## config.mk

```make
export PLATFORM = ihp-sg13g2
export DESIGN_NAME = sha256_id_issue
export DESIGN_NICKNAME = d
export VERILOG_FILES = /design/src/rtl/sha256_pkg.sv /design/src/rtl/sha256_credit_cnt.sv /design/src/rtl/sha256_id_issue.sv
export SDC_FILE = /design/constraint.sdc
export NUM_CORES = 1
export LEC_CHECK = 0
export BUFFER_PORTS_ARGS = -buffer_cell sg13g2_buf_1
export CORE_UTILIZATION = 50
export CTS_CLUSTER_DIAMETER = 60
export DETAILED_ROUTE_END_ITERATION = 8
export PLACE_DENSITY_LB_ADDON = 0.08
export SLEW_MARGIN = 20
export SYNTH_ARGS = -nofsm -noshare
export SYNTH_HDL_FRONTEND = slang
export SYNTH_SLANG_ARGS = --single-unit
```

## constraint.sdc

```tcl
create_clock -name clk -period 1.09 [get_ports clk]
set_input_delay 0.109 -clock clk [delete_from_list [all_inputs] [get_ports clk]]
set_output_delay 0.109 -clock clk [all_outputs]
set_load 0.05 [all_outputs]
```

## src/rtl/sha256_pkg.sv

```systemverilog
// Shared types for the SHA-256 ID issue/buffer path.
package sha256_pkg;

   localparam int ID_W   = 6;
   localparam int SIZE_W = 64;

   typedef logic [ID_W-1:0]   id_t;
   typedef logic [SIZE_W-1:0] size_t;

   typedef enum logic {
      IDLE = 1'b0,
      FORK = 1'b1
   } id_issue_state_t;

endpackage

```

## src/rtl/sha256_credit_cnt.sv

```systemverilog
// Up/down in-flight counter bounded to 0..MAX; a simultaneous inc and dec
// leaves the count unchanged.
module sha256_credit_cnt #(
   parameter int MAX   = 4,
   parameter int CNT_W = $clog2(MAX + 1)
) (
   input  logic             clk,
   input  logic             nrst,
   input  logic             en,
   input  logic             clr,
   input  logic             inc,
   input  logic             dec,
   output logic [CNT_W-1:0] cnt,
   output logic             full
);

   logic [CNT_W-1:0] cnt_reg;
   logic [CNT_W-1:0] cnt_next;
   logic             inc_ok;
   logic             dec_ok;

   // A decrement at zero is a stray pulse and is dropped; an increment at MAX
   // only lands if a decrement frees a slot in the same cycle.
   always_comb begin
      dec_ok   = dec && (cnt_reg != '0);
      inc_ok   = inc && ((cnt_reg != CNT_W'(MAX)) || dec_ok);
      cnt_next = cnt_reg;
      if (inc_ok && !dec_ok) begin
         cnt_next = cnt_reg + 1'b1;
      end else if (dec_ok && !inc_ok) begin
         cnt_next = cnt_reg - 1'b1;
      end
   end

   always_ff @(posedge clk or negedge nrst) begin
      if (!nrst) begin
         cnt_reg <= '0;
      end else if (en) begin
         if (clr) begin
            cnt_reg <= '0;
         end else begin
            cnt_reg <= cnt_next;
         end
      end
   end

   assign cnt  = cnt_reg;
   assign full = (cnt_reg == CNT_W'(MAX));

endmodule

```

## src/rtl/sha256_id_issue.sv

```systemverilog
// Allocates message IDs and forks each accepted config into one builder beat
// and one single-beat ID packet, limited by in-flight credits.
module sha256_id_issue
   import sha256_pkg::*;
#(
   parameter int MAX_OUTSTANDING = 4,
   parameter int CNT_W           = $clog2(MAX_OUTSTANDING + 1)
) (
   input  logic              clk,
   input  logic              nrst,
   input  logic              en,
   input  logic              sync_rst,
   input  logic [SIZE_W-1:0] cfg_size,
   input  logic              cfg_valid,
   output logic              cfg_ready,
   output logic [SIZE_W-1:0] cfg_out_size,
   output logic [ID_W-1:0]   cfg_out_id,
   output logic              cfg_out_valid,
   input  logic              cfg_out_ready,
   output logic [ID_W-1:0]   id_out,
   output logic              id_out_last,
   output logic              id_out_valid,
   input  logic              id_out_ready,
   input  logic              id_done,
   output logic [ID_W-1:0]   status_id,
   output logic [CNT_W-1:0]  status_outstanding
);

   id_issue_state_t state_reg;
   id_issue_state_t state_next;

   id_t   next_id_reg;
   id_t   issued_id_reg;
   size_t size_reg;
   logic  cfg_valid_reg;
   logic  id_valid_reg;

   logic  cfg_pend_next;
   logic  id_pend_next;
   logic  ready_int;
   logic  accept;
   logic  full;

   always_ff @(posedge clk or negedge nrst) begin
      if (!nrst) begin
         state_reg <= IDLE;
      end else if (en) begin
         state_reg <= sync_rst ? IDLE : state_next;
      end
   end

   // FORK ends once neither output still holds an unaccepted beat.
   always_comb begin
      cfg_pend_next = cfg_valid_reg && !cfg_out_ready;
      id_pend_next  = id_valid_reg && !id_out_ready;
      state_next    = state_reg;
      case (state_reg)
         IDLE:    if (accept) state_next = FORK;
         FORK:    if (!cfg_pend_next && !id_pend_next) state_next = IDLE;
         default: state_next = IDLE;
      endcase
   end

   // Ready depends only on registers and the enable/clear controls, never on cfg_valid.
   always_comb begin
      ready_int = en && !sync_rst && (state_reg == IDLE) && !full;
   end

   assign accept = cfg_valid && ready_int;

   always_ff @(posedge clk or negedge nrst) begin
      if (!nrst) begin
         next_id_reg   <= '0;
         issued_id_reg <= '0;
         size_reg      <= '0;
         cfg_valid_reg <= 1'b0;
         id_valid_reg  <= 1'b0;
      end else if (en) begin
         if (sync_rst) begin
            next_id_reg   <= '0;
            issued_id_reg <= '0;
            size_reg      <= '0;
            cfg_valid_reg <= 1'b0;
            id_valid_reg  <= 1'b0;
         end else if (accept) begin
            next_id_reg   <= next_id_reg + 1'b1;
            issued_id_reg <= next_id_reg;
            size_reg      <= cfg_size;
            cfg_valid_reg <= 1'b1;
            id_valid_reg  <= 1'b1;
         end else begin
            cfg_valid_reg <= cfg_pend_next;
            id_valid_reg  <= id_pend_next;
         end
      end
   end

   sha256_credit_cnt #(
      .MAX   (MAX_OUTSTANDING),
      .CNT_W (CNT_W)
   ) u_credit (
      .clk  (clk),
      .nrst (nrst),
      .en   (en),
      .clr  (sync_rst),
      .inc  (accept),
      .dec  (id_done),
      .cnt  (status_outstanding),
      .full (full)
   );

   assign cfg_ready     = ready_int;
   assign cfg_out_size  = size_reg;
   assign cfg_out_id    = issued_id_reg;
   assign cfg_out_valid = cfg_valid_reg;
   assign id_out        = issued_id_reg;
   assign id_out_last   = 1'b1;
   assign id_out_valid  = id_valid_reg;
   assign status_id     = issued_id_reg;

endmodule

```

## ihp-sg13g2_excerpts/config.mk

```make
# Some lines of ihp-sg13g2/config.mk
# A value set with ?= is a default, which the design's own settings replace.
export DONT_USE_CELLS += \
sg13g2_lgcp_1 \
sg13g2_sighold \
sg13g2_slgcp_1 \
sg13g2_dfrbp_2
export MIN_ROUTING_LAYER    ?= Metal2
export MAX_ROUTING_LAYER    ?= Metal5
```

## ihp-sg13g2_excerpts/tech.lef

```lef
# Some lines of ihp-sg13g2/lef/sg13g2_tech.lef
LAYER Metal2
  TYPE ROUTING ;
  DIRECTION VERTICAL ;
  PITCH 0.48 ;
  WIDTH 0.20 ;
END Metal2
LAYER Metal3
  TYPE ROUTING ;
  DIRECTION HORIZONTAL ;
  PITCH 0.42 ;
  WIDTH 0.20 ;
END Metal3
LAYER Metal4
  TYPE ROUTING ;
  DIRECTION VERTICAL ;
  PITCH 0.48 ;
  WIDTH 0.20 ;
END Metal4
LAYER Metal5
  TYPE ROUTING ;
  DIRECTION HORIZONTAL ;
  PITCH 0.42 ;
  WIDTH 0.20 ;
END Metal5
# Some lines of ihp-sg13g2/lef/sg13g2_stdcell.lef
SITE CoreSite
  CLASS CORE ;
  SIZE 0.48 BY 3.78 ;
END CoreSite
```

## ihp-sg13g2_excerpts/setRC.tcl

```tcl
# Some lines of ihp-sg13g2/setRC.tcl
# kohm/um and pF/um, for estimates until the routed wires are extracted.
set_layer_rc -layer Metal2 -resistance 2.53519E-03 -capacitance 1.69121E-04
set_layer_rc -layer Metal3 -resistance 1.54329E-03 -capacitance 1.82832E-04
set_layer_rc -layer Metal4 -resistance 6.31424E-04 -capacitance 1.66454E-04
set_layer_rc -layer Metal5 -resistance 6.84051E-04 -capacitance 8.57431E-05
set_wire_rc -signal -resistance 2.07259E-03 -capacitance 1.73072E-04
set_wire_rc -clock -resistance 2.48603E-03 -capacitance 1.44812E-04
```

## ihp-sg13g2_excerpts/cells.lib

```liberty
/* Excerpt of the cell library that the flow read, with its values unchanged. It holds, for a
   selection of cell families, the type with the most total area after synthesis of run 1. It also
   covers part of the worst setup path after layout of run 1. Some of that path's arcs have their
   delay table, in full. The other tables are samples, cut to their first index points. Other cells,
   attributes and tables are omitted. */
/* ihp-sg13g2/lib/sg13g2_stdcell_typ_1p20V_25C.lib */
library (sg13g2_stdcell_typ_1p20V_25C) {
  delay_model : table_lookup;
  capacitive_load_unit (1,pf);
  leakage_power_unit : "1pW";
  time_unit : "1ns";
  voltage_unit : "1V";
  input_threshold_pct_fall : 50;
  input_threshold_pct_rise : 50;
  nom_temperature : 25;
  nom_voltage : 1.2;
  output_threshold_pct_fall : 50;
  output_threshold_pct_rise : 50;
  slew_lower_threshold_pct_fall : 20;
  slew_lower_threshold_pct_rise : 20;
  slew_upper_threshold_pct_fall : 80;
  slew_upper_threshold_pct_rise : 80;
  operating_conditions (sg13g2_stdcell_typ_1p20V_25C) {
    process : 1;
    temperature : 25;
    voltage : 1.2;
  }
  lu_table_template (TIMING_DELAY_7x7ds1) {
    variable_1 : input_net_transition;
    variable_2 : total_output_net_capacitance;
  }
  power_lut_template (passive_POWER_7x1ds1) {
    variable_1 : input_transition_time;
  }
  cell (sg13g2_a21oi_2) {
    area : 14.5152;
    pin (Y) {
      direction : "output";
      function : "!((A1*A2)+B1)";
      max_capacitance : 0.6;
      timing () {
        related_pin : "A1";
        timing_sense : negative_unate;
        timing_type : combinational;
        cell_fall (TIMING_DELAY_7x7ds1) {
          index_1 ("0.0186, 0.0966, 0.174, 0.3294, 0.6408, 1.263, 2.5074");
          index_2 ("0.001, 0.0468, 0.078, 0.1296, 0.216, 0.36, 0.6");
          values ( \
            "0.0360945, 0.133629, 0.197825, 0.303535, 0.480483, 0.774502, 1.26474", \
            "0.0637239, 0.17566, 0.240317, 0.346135, 0.522742, 0.817585, 1.30751", \
            "0.0806653, 0.212489, 0.280869, 0.38807, 0.564745, 0.85905, 1.34941", \
            "0.103948, 0.270867, 0.350547, 0.467041, 0.647822, 0.942339, 1.43191", \
            "0.136403, 0.357858, 0.45845, 0.598073, 0.801582, 1.10925, 1.60085", \
            "0.179835, 0.48178, 0.614215, 0.795996, 1.04603, 1.40259, 1.93011", \
            "0.237309, 0.647697, 0.831107, 1.07427, 1.40553, 1.85557, 2.48591" \
          );
        }
      }
    }
    pin (A1) {
      direction : "input";
      capacitance : 0.00581304;
    }
    pin (A2) {
      direction : "input";
      capacitance : 0.00608028;
    }
    pin (B1) {
      direction : "input";
      capacitance : 0.00564011;
    }
  }
  cell (sg13g2_buf_4) {
    area : 14.5152;
    pin (X) {
      direction : "output";
      function : "A";
      max_capacitance : 1.2;
      timing () {
        related_pin : "A";
        timing_sense : positive_unate;
        timing_type : combinational;
        cell_rise (TIMING_DELAY_7x7ds1) {
          index_1 ("0.0186, 0.0966, 0.174, 0.3294, 0.6408, 1.263, 2.5074");
          index_2 ("0.001, 0.0936, 0.156, 0.2592, 0.432, 0.72, 1.2");
          values ( \
            "0.0708627, 0.146472, 0.190494, 0.262318, 0.382614, 0.582578, 0.915767", \
            "0.112562, 0.189354, 0.233147, 0.305124, 0.425221, 0.625319, 0.958699", \
            "0.142069, 0.221334, 0.264958, 0.336668, 0.456993, 0.657009, 0.989728", \
            "0.186016, 0.270647, 0.313167, 0.384914, 0.504516, 0.704125, 1.03711", \
            "0.250398, 0.343617, 0.387176, 0.458528, 0.576566, 0.774763, 1.10751", \
            "0.343592, 0.452729, 0.497676, 0.567669, 0.685707, 0.882699, 1.21466", \
            "0.476174, 0.609273, 0.659483, 0.731131, 0.84833, 1.04444, 1.3752" \
          );
        }
      }
    }
    pin (A) {
      direction : "input";
      capacitance : 0.00370215;
    }
  }
  cell (sg13g2_dfrbpq_1) {
    area : 48.9888;
    cell_leakage_power : 510.516;
    pin (Q) {
      direction : "output";
      function : "IQ";
      max_capacitance : 0.3;
    }
    pin (CLK) {
      direction : "input";
      capacitance : 0.00276968;
      internal_power () {
        rise_power (passive_POWER_7x1ds1) {
          index_1 ("0.0186, 0.0966");
          values ( \
            "0.0110468, 0.0106605" \
          );
        }
      }
    }
    pin (D) {
      direction : "input";
      capacitance : 0.00141962;
    }
    pin (RESET_B) {
      direction : "input";
      capacitance : 0.00508666;
    }
    ff (IQ,IQN) {
      clear : "RESET_B'";
      clocked_on : "CLK";
      next_state : "D";
    }
  }
  cell (sg13g2_inv_1) {
    area : 5.4432;
    cell_leakage_power : 63.0032;
    pin (Y) {
      direction : "output";
      function : "!(A)";
      max_capacitance : 0.3;
    }
    pin (A) {
      direction : "input";
      capacitance : 0.00286745;
    }
  }
  cell (sg13g2_nand2_1) {
    area : 7.2576;
    cell_leakage_power : 81.2456;
    pin (Y) {
      direction : "output";
      function : "!(A*B)";
      max_capacitance : 0.3;
    }
    pin (A) {
      direction : "input";
      capacitance : 0.00288593;
    }
    pin (B) {
      direction : "input";
      capacitance : 0.00297812;
    }
  }
  cell (sg13g2_o21ai_1) {
    area : 9.072;
    cell_leakage_power : 126.64;
    pin (Y) {
      direction : "output";
      function : "!((A1+A2)*B1)";
      max_capacitance : 0.3;
      timing () {
        related_pin : "A2";
        timing_sense : negative_unate;
        timing_type : combinational;
        cell_fall (TIMING_DELAY_7x7ds1) {
          index_1 ("0.0186, 0.0966, 0.174, 0.3294, 0.6408, 1.263, 2.5074");
          index_2 ("0.001, 0.0234, 0.039, 0.0648, 0.108, 0.18, 0.3");
          values ( \
            "0.0393224, 0.133673, 0.19786, 0.304057, 0.481726, 0.777599, 1.27088", \
            "0.0625656, 0.168741, 0.233757, 0.340186, 0.518086, 0.81456, 1.30742", \
            "0.0752713, 0.197652, 0.26575, 0.373535, 0.551716, 0.848064, 1.34173", \
            "0.0903018, 0.244209, 0.320506, 0.435625, 0.617644, 0.914489, 1.40805", \
            "0.105905, 0.314431, 0.408094, 0.540585, 0.739224, 1.04678, 1.54334", \
            "0.119384, 0.412472, 0.536391, 0.703169, 0.938571, 1.28172, 1.80436", \
            "0.127418, 0.532428, 0.707497, 0.935265, 1.23622, 1.65535, 2.25106" \
          );
        }
      }
    }
    pin (A1) {
      direction : "input";
      capacitance : 0.00337155;
    }
    pin (A2) {
      direction : "input";
      capacitance : 0.0033406;
    }
    pin (B1) {
      direction : "input";
      capacitance : 0.00320963;
    }
  }
}
```

Cells and area after synthesis of run 1, for the excerpt's cell types
{ "synth_cell_usage": {"columns": ["lib_cell", "n", "area_um2"], "rows": [
  ["dfrbpq_1", 82, 4017.1],
  ["o21ai_1", 74, 671.3],
  ["nand2_1", 74, 537.1],
  ["inv_1", 71, 386.5],
  ["a21oi_2", 2, 29.0],
  ["types not in the excerpt (27)", 93, 1315.4],
  ["all cells", 396, 6956.4]
]} }

Slew, load and delay along the final worst setup path of run 1
With extracted wires. A load is pins plus wire; the timer also models wire resistance, so a delay can differ from the table's value at that load.
{ "layout_path_start": {"path_kind": "reg2reg", "launch_clock_arrival_ns": 0.3314} }
{ "layout_path_arcs": {"columns": ["lib_cell", "arc", "edges", "wire_delay_in_ns", "input_transition_ns", "load_cap_pF", "cell_delay_ns"], "rows": [
  ["dfrbpq_1", "CLK to Q", "rise to fall", 0.0000, 0.0356, 0.0061, 0.1749],
  ["nand2b_2", "A_N to Y", "fall to fall", 0.0001, 0.0281, 0.0159, 0.1227],
  ["nor2_2", "A to Y", "fall to rise", 0.0001, 0.0602, 0.0160, 0.0992],
  ["a21oi_2", "A1 to Y", "rise to fall", 0.0001, 0.0870, 0.0080, 0.0771],
  ["nor2_2", "A to Y", "fall to rise", 0.0001, 0.0548, 0.0210, 0.1127],
  ["buf_4", "A to X", "rise to rise", 0.0005, 0.1028, 0.0343, 0.1424],
  ["buf_4", "A to X", "rise to rise", 0.0004, 0.0516, 0.0367, 0.1176],
  ["o21ai_1", "A2 to Y", "rise to fall", 0.0004, 0.0523, 0.0085, 0.0827]
]} }
{ "layout_capture": {"arrival_time_ns": 1.2625, "required_ns": 1.2940, "slack_ns": 0.0316} }

==> flow_summary.ini, run 1 <==
[power_and_ir_drop]
intPower_mw = 6.21
powerDensity_nw_per_um2 = 798
p_leak_nw = 288
p_sw_mw = 1.94
p_seq_share_pct = 56.9
p_comb_share_pct = 18.8
pwr-share-clk_pct = 24.3
sw_frac_of_total_pct = 23.8
total_power_mw = 8.15
ir_drop_mv = 12.1

[clock_tree]
root_buffer = buf_4
cts_sinks = 82
cts_buffers = 17
clk_latency_ns = 0.33
cts_htree_levels = 4
cts_tree = built
cts_max_path_buffers = 2
clk_pin_slew_ns = 0.04

[detailed_routing]
via_per_inst = 4.96
drc = 0
vias = 3424
routed_wirelength_um = 16500
drt_iter0_markers = 129
drt-pass1-iter-count = 4
ant_nets = 0
detail_route.wl_per_cell_um = 23.8

[setup_path]
cp-startpoint = state_reg
worstSetupPathType = register to register
path_cells = nand2b_2, nor2_2, a21oi_2, nor2_2, buf_4, buf_4, o21ai_1
cp_data_required_time_ns = 1.29
end_kind = register
max_stage_delay_ns = 0.17
path_buf_inv = 2
critPathLaunchType = register
cp.arrival_ns = 1.26
r2r-start = state_reg
slowest_stage = dfrbpq_1
crit_fanout = 7
crit_family = simple AND/OR/NAND/NOR gates

[sta]
slew_headroom_pct = 89.8
layout_min_cycle_time_ns = 1.06
tightestPinTransition_ns = 0.257
maxSlewViolCount = 0
period_share_pct = 97.1
hold_viol = 0
holdWs_ns = 0.0400
rsz0062_at_grt = true
clock_skew_ns = 0.00466
fanout_violations = 1
setup_viol = 0
fmax_mhz = 945

[yosys]
synth.distinct_cells = 32
yosysWarnings = 1
postSynthCellCount = 396
syn_nets = 468
synth_area_per_cell_um2 = 17.6
ys_seq_area_share_pct = 57.7
synth_seq_cells = 82
synth_flop_cell = dfrbpq_1
synthesis.area_um2 = 6960

[grt]
grt_start_max_net_pins = 17
track_usage_pct = 9.30
first_global_vias = 3605
antenna_found_initial = 0
overflow = 0
grt_pass1_wl_um = 24700

[floorplan]
core_um2 = 13300
initial_core_util_pct = 52.2
die_w_um = 153
rows = 30
dieArea_um2 = 23400
ios = 161
nWellTaps = 0
fp.dieH_um = 153

[cells_and_area]
fillCellCount = 550
drive_gt1_share_pct = 14.8
postLayoutCellArea_um2 = 10200
stdcell_count = 691
diodes = 0
syn2layout_area_growth_pct = 46.9
largest_register_ffs = 64
nNetsFinal = 750

[hold_path]
hold_class = input port to register
worstHoldStart = cfg_out_ready

[placed_design]
hpwl_um = 11400
globalplace.congestion = 0.514
dp_cells = 580
place_area_um2 = 8090
port_buffers = 159

[flow_run]
maxCapViolations = 0

[status]
status = complete, but fails checks
violations = fanout limit
-- stage by stage --
step / TNS, ns / worst slack (ns) / utilization (%)
after floorplan: 0 / 0.0698 / -
after global placement: 0 / 0.00642 / 60.7
after detailed placement: -0.742 / -0.0467 / 60.7
after CTS: 0 / 0.000166 / 72.2
after global routing: -0.410 / -0.0323 / 76.6
final: 0 / 0.0316 / 76.6
-- power groups by stage --
stage          sequential, mW  combinational (mW)  clock [mW]
2_1_floorplan            5.14               0.467           0
3_3_place_gp             4.66                1.28           0
3_5_place_dp             4.67                1.29           0
4_1_cts                  4.63                1.44        2.00
5_1_grt                  4.66                1.64        2.12
6_report                 4.64                1.53        1.98
-- path summary, 6_finish.rpt --
path                                    end  slack [ns]  cells after the start
setup / recovery           cfg_out_size[54]        0.03                      7
hold / removal                cfg_out_valid        0.04                      3
setup reg to reg           cfg_out_size[54]        0.03                      7
hold reg to reg             cfg_out_size[4]        0.30                      2
max in group asynchronous  cfg_out_size[41]        0.61                      3
min in group asynchronous  cfg_out_size[16]        0.16                      1
-- worst min-delay path, delay by kind of cell --
kind	cells	cell delay, ns
AO/OA/AOI/OAI	2	0.17
buffers and inverters	1	0.06
-- repair_timing --
action                                  in CTS  in global routing
setup buffers                                0                 15
endpoints found under the hold margin       64                  0
pin swaps                                    0                 16
endpoints found under the setup margin      28                 62
gates resized for setup                      7                 70
hold buffers                                64                  0
-- layout by cell type, fill, tap and decap left out, types with 3 or more instances in the layout --
cell type	Yosys	layout
nor2_2	3	4
dlygate4sd3_1	0	64
inv_1	71	85
buf_8	10	39
a21oi_1	6	6
buf_2	0	10
buf_16	7	5
nand2b_1	3	3
nand3_1	7	7
mux2_1	3	3
nand2_2	1	27
a21o_1	6	6
buf_4	0	5
nor2_1	8	7
nor2b_1	5	5
nand2_1	74	48
dfrbpq_1	82	79
o21ai_1	74	74
dfrbpq_2	0	3
buf_1	14	189
-- metal layers --
layer	up-vias	global-route usage, %	wire [µm]
Metal1	1871	-	-
Metal2	1524	24.8	9690
Metal5	-	0	0
Metal3	29	13.8	6690
Metal4	0	0	78
-- cell families (layout without fill, tap and decap cells) --
group,count (synthesis),count (layout),share of synthesized area [%]
simple gates,117,117,14.0
buf+inv,103,398,15.1
flops,82,82,57.7
compound gates,90,90,12.3
mux,3,3,0.782
other cells,1,1,0.104
-- layout make-up --
cell class	count	area (µm²)	area share, %
tie cells	1	7.26	0.0710
clock inverters	14	76.2	0.746
repair buffers	294	3330	32.6
flip-flops and latches	82	4020	39.4
inverters	72	394	3.85
clock buffers	18	399	3.91
multi-input cells	210	1990	19.5
-- Yosys cell counts (all sizes together), types with 2 or more instances --
master | instances | share of area (%)
nand3 | 7 | 0.91
nand3b | 2 | 0.37
nor2 | 11 | 1.3
and2 | 3 | 0.39
o21ai | 74 | 9.7
buf | 31 | 9.4
nand2 | 75 | 7.9
dfrbpq | 82 | 58
mux2 | 3 | 0.78
nand2b | 5 | 0.81
nor3 | 3 | 0.50
a21o | 6 | 1.1
nor2b | 5 | 0.65
a21oi | 8 | 1.2
inv | 72 | 5.7
Note: power is estimated with default switching activity, not from simulation.
==> run 2, diff against run 1 <==
Settings changed: CORE_MARGIN set to 20.
==> flow_summary.ini, run 2 (synthesis gave the netlist of run 1 again) <==
[floorplan]
core_um2 = 13300
ios = 161
nWellTaps = 0
die_w_um = 158
rows = 30
dieArea_um2 = 24900
initial_core_util_pct = 52.2
fp.dieH_um = 158

[setup_path]
worstSetupPathType = register to register
cp.arrival_ns = 1.28
ff2ff_setup_slack_ns = 0.004
reg2reg_depth = 8
end_kind = register
cp_data_required_time_ns = 1.28
r2r-end = cfg_out_size[37]
crit_end = cfg_out_size[37]
r2r-start = state_reg
critPathLaunchType = register
crit_fanout = 7
cp-startpoint = state_reg

[cells_and_area]
nNetsFinal = 748
fillCellCount = 615
drive_gt1_share_pct = 8.85
diodes = 0
syn2layout_area_growth_pct = 39.4
largest_register_ffs = 64
postLayoutCellArea_um2 = 9700
final_common_cell = buf_1
mostFrequentLayoutCells = buf_1, inv_1, dfrbpq_1

[detailed_routing]
ant_nets = 0
drt-pass1-iter-count = 4
routed_wirelength_um = 16600
vias = 3520
route.metal4.wl_um = 181
drc = 0
metal2_length_um = 9610
via_per_inst = 5.11
drt_iter0_markers = 150
detail_route.wl_per_cell_um = 24.1
wl_metal3_um = 6790

[sta]
holdWs_ns = 0.0520
tightestPinTransition_ns = 0.250
slew_headroom_pct = 90.0
clock_skew_ns = 0.00353
rsz0062_at_grt = true
hold_viol = 0
layout_min_cycle_time_ns = 1.09
maxSlewViolCount = 0
fanout_violations = 1
setup_viol = 0
fmax_mhz = 921
period_share_pct = 99.6

[status]
violations = fanout limit
status = complete, but fails checks

[power_and_ir_drop]
p_sw_mw = 1.91
p_comb_share_pct = 18.0
sw_frac_of_total_pct = 23.7
p_leak_nw = 298
ir_drop_mv = 16.0
intPower_mw = 6.14
p_seq_share_pct = 57.6
pwr-share-clk_pct = 24.5
powerDensity_nw_per_um2 = 830

[placed_design]
globalplace.congestion = 0.513
place_area_um2 = 8020
port_buffers = 159
hpwl_um = 11800

[grt]
antenna_found_initial = 0
grt_pass1_wl_um = 25000
track_usage_pct = 9.00
grt_start_max_net_pins = 17
first_global_vias = 3575
overflow = 0

[clock_tree]
cts_buffers = 17
cts_htree_levels = 4
cts_sinks = 82
clk_latency_ns = 0.33
cts_max_path_buffers = 2
root_buffer = buf_4
clk_pin_slew_ns = 0.03
cts_tree = built

[hold_path]
hold_class = input port to register

[flow_run]
maxCapViolations = 0
run 2: power groups by stage:
| stage | Combinational [mW] | Sequential [mW] | Clock [mW] |
|---|---|---|---|
| finish | 1.45 | 4.63 | 1.97 |
| global placement | 1.27 | 4.66 | 0 |
| CTS | 1.42 | 4.63 | 2.01 |
| detailed placement | 1.27 | 4.67 | 0 |
| global route | 1.55 | 4.66 | 2.11 |
| floorplan | 0.467 | 5.14 | 0 |
run 2: critical path, cell delays in order, from the launching register on:
cell      delay [ns]
dfrbpq_1        0.18
nand2b_2        0.12
or2_1           0.12
nor2_2          0.14
buf_8           0.13
buf_1           0.08
buf_1           0.08
nand2_2         0.05
o21ai_1         0.05
run 2: timing repair:
item,in CTS,in global routing
setup buffers,1,9
resized for setup,6,12
endpoints found under the hold margin,64,0
pin swaps,2,2
setup endpoints to repair,1,44
hold buffers,64,0
run 2: cell type report:
cell class | instances | area (µm²) | area share [%]
flip-flops and latches | 82 | 4020 | 41.5
repair buffers | 292 | 2890 | 29.8
multi-input cells | 210 | 1910 | 19.6
clock buffers | 18 | 399 | 4.12
inverters | 72 | 394 | 4.06
clock inverters | 14 | 76.2 | 0.786
tie cells | 1 | 7.26 | 0.0749
run 2: per-stage QoR:
step                      setup WS [ns]  setup TNS (ns)  cells  utilization (%)  power, mW
after floorplan                  0.0698               0    396                -       5.60
after global placement           0.0450               0    584             60.1       5.93
after detailed placement         0.0207               0    584             60.1       5.94
after CTS                       0.00415               0    681             71.7       8.06
after global routing            -0.0656          -0.318    689             72.7       8.31
final                           0.00448               0    689             72.7       8.05
run 2: worst min path at each step:
stage / start / to / slack [ns] / cells past startpoint
5_1_grt: cfg_out_ready / cfg_out_valid / 0.05 / 3
3_3_place_gp: cfg_size[15] / cfg_out_size[15] / 0.26 / 3
6_report: cfg_out_ready / cfg_out_valid / 0.05 / 3
4_1_cts: cfg_out_ready / cfg_out_valid / 0.04 / 3
3_5_place_dp: cfg_size[20] / cfg_out_size[20] / 0.27 / 3
2_1_floorplan: en / state_reg / 0.18 / 1
run 2: layer usage:
metal / vias up / share of wire (%) / global-route usage, %
Metal2: 1596 / 58 / 24.3
Metal3: 48 / 41 / 13.0
Metal4: 0 / 1.1 / 0
Metal1: 1876 / - / -
Metal5: - / 0 / 0
==> run 3, diff against run 2 <==
Settings changed: CTS_BUF_LIST set to sg13g2_buf_8.
==> flow_summary.ini, run 3 (synthesis gave the netlist of run 1 again) <==
[detailed_routing]
metal2_length_um = 8010
drt-pass1-iter-count = 4
via_per_inst = 5.02
drc = 0
detail_route.wl_per_cell_um = 23.2
dr.max_layer_used = Metal4
route.metal4.wl_um = 53
ant_nets = 0
vias = 3121
routed_wirelength_um = 14400
drt_iter0_markers = 72
wl_metal3_um = 6360

[setup_path]
path_cells = nand2b_2, or2_1, buf_1, nor3_2, mux2_1, a21o_1
end_kind = register
path_buf_inv = 1
worstSetupPathType = register to register
r2r-end = next_id_reg[4]
cp.arrival_ns = 1.14
r2r-start = state_reg
reg2reg_depth = 6
cp-startpoint = state_reg
critPathLaunchType = register
cp_data_required_time_ns = 1.20
ff2ff_setup_slack_ns = 0.05
crit_fanout = 3
slowest_stage = mux2_1
max_stage_delay_ns = 0.19
crit_family = simple AND/OR/NAND/NOR gates

[sta]
rsz0062_at_grt = false
hold_viol = 0
maxSlewViolCount = 0
fmax_mhz = 965
setup_viol = 0
clock_skew_ns = 0.00392
period_share_pct = 95.0
layout_min_cycle_time_ns = 1.04
fanout_violations = 1
tightestPinTransition_ns = 0.243
slew_headroom_pct = 90.3
tns_ns = 0

[grt]
track_usage_pct = 7.82
antenna_found_initial = 0
grt_start_max_net_pins = 17
grt_pass1_wl_um = 21800
first_global_vias = 3282
overflow = 0

[cells_and_area]
final_common_cell = buf_1
mostFrequentLayoutCells = buf_1, inv_1, dfrbpq_1
nNetsFinal = 681
drive_gt1_share_pct = 9.97
syn2layout_area_growth_pct = 24.3
diodes = 0
largest_register_ffs = 64
utilization_pct = 64.8

[clock_tree]
clk_pin_slew_ns = 0.03
root_buffer = buf_8
cts_htree_levels = 4
cts_max_path_buffers = 2
cts_buffers = 17
clk_latency_ns = 0.22
cts_sinks = 82
cts_hold_buffers = 0
cts_tree = built

[floorplan]
dieArea_um2 = 24900
ios = 161
rows = 30
nWellTaps = 0
fp.dieH_um = 158
die_w_um = 158
initial_core_util_pct = 52.2
core_um2 = 13300

[hold_path]
hold_class = input port to register
hold_path_end = cfg_out_size[20]
worstHoldStart = cfg_size[20]
whs_path_depth = 3

[placed_design]
globalplace.congestion = 0.513
port_buffers = 159
hpwl_um = 11800

[power_and_ir_drop]
powerDensity_nw_per_um2 = 914
ir_drop_mv = 11.8
p_leak_nw = 336
total_power_mw = 7.90

[status]
violations = fanout limit
status = complete, but fails checks

[flow_run]
maxCapViolations = 0
run 3: cell count changes in the layout (fill, tap and decap cells not counted):
cell and change:
buf_8 +1, dlygate4sd3_1 -64, buf_2 +1, nand2_1 +2
buf_4 +1, inv_1 +1, nand2_2 -2, buf_1 -7
run 3: final cells by class:
cell class	count	area [µm²]
clock buffer	17	401
sequential	82	4020
timing repair buffer	225	1840
fill	715	4690
clock inverter	15	81.6
tie	1	7.26
multi-input combinational	210	1900
inverter	72	394
run 3: per-layer routing:
layer / global-route usage [%] / vias up
Metal1: - / 1738
Metal2: 19.6 / 1373
Metal3: 12.5 / 10
Metal4: 0 / 0
Metal5: 0 / -
run 3: worst reg2reg max path, stage delays in order (launching register included):
cell and delay (ns):
dfrbpq_1 0.17, nand2b_2 0.12, or2_1 0.12, buf_1 0.10
nor3_2 0.12, mux2_1 0.19, a21o_1 0.10
run 3: per-stage QoR:
stage	cells	hold slack (ns)	cell area (µm²)	setup slack (ns)
finish	622	0.0383	8650	0.0540
detailed placement	584	0.267	8020	0.0207
floorplan	396	0.181	6970	0.0698
global placement	584	0.263	8020	0.0450
global route	622	0.0260	8650	0.00929
CTS	616	0.0193	8500	0.0273
run 3: how the worst max path moves through the flow:
stage / end / depth (start not counted)
CTS: cfg_ready / 4
finish: next_id_reg[4] / 6
global placement: u_credit.cnt[2] / 7
detailed placement: u_credit.cnt[2] / 7
floorplan: next_id_reg[4] / 5
global route: cfg_out_size[37] / 7
run 3: where the power goes:
part	internal [mW]	switching [mW]
registers	4.51	0.123
clock network	1.18	0.813
logic	0.356	0.924
run 3: timing repair:
item	CTS	global route
pin swaps	0	2
cloned	0	0
setup buffers	0	6
gates resized for setup	2	19
endpoints found under the hold margin	0	0
setup endpoints to repair	1	37
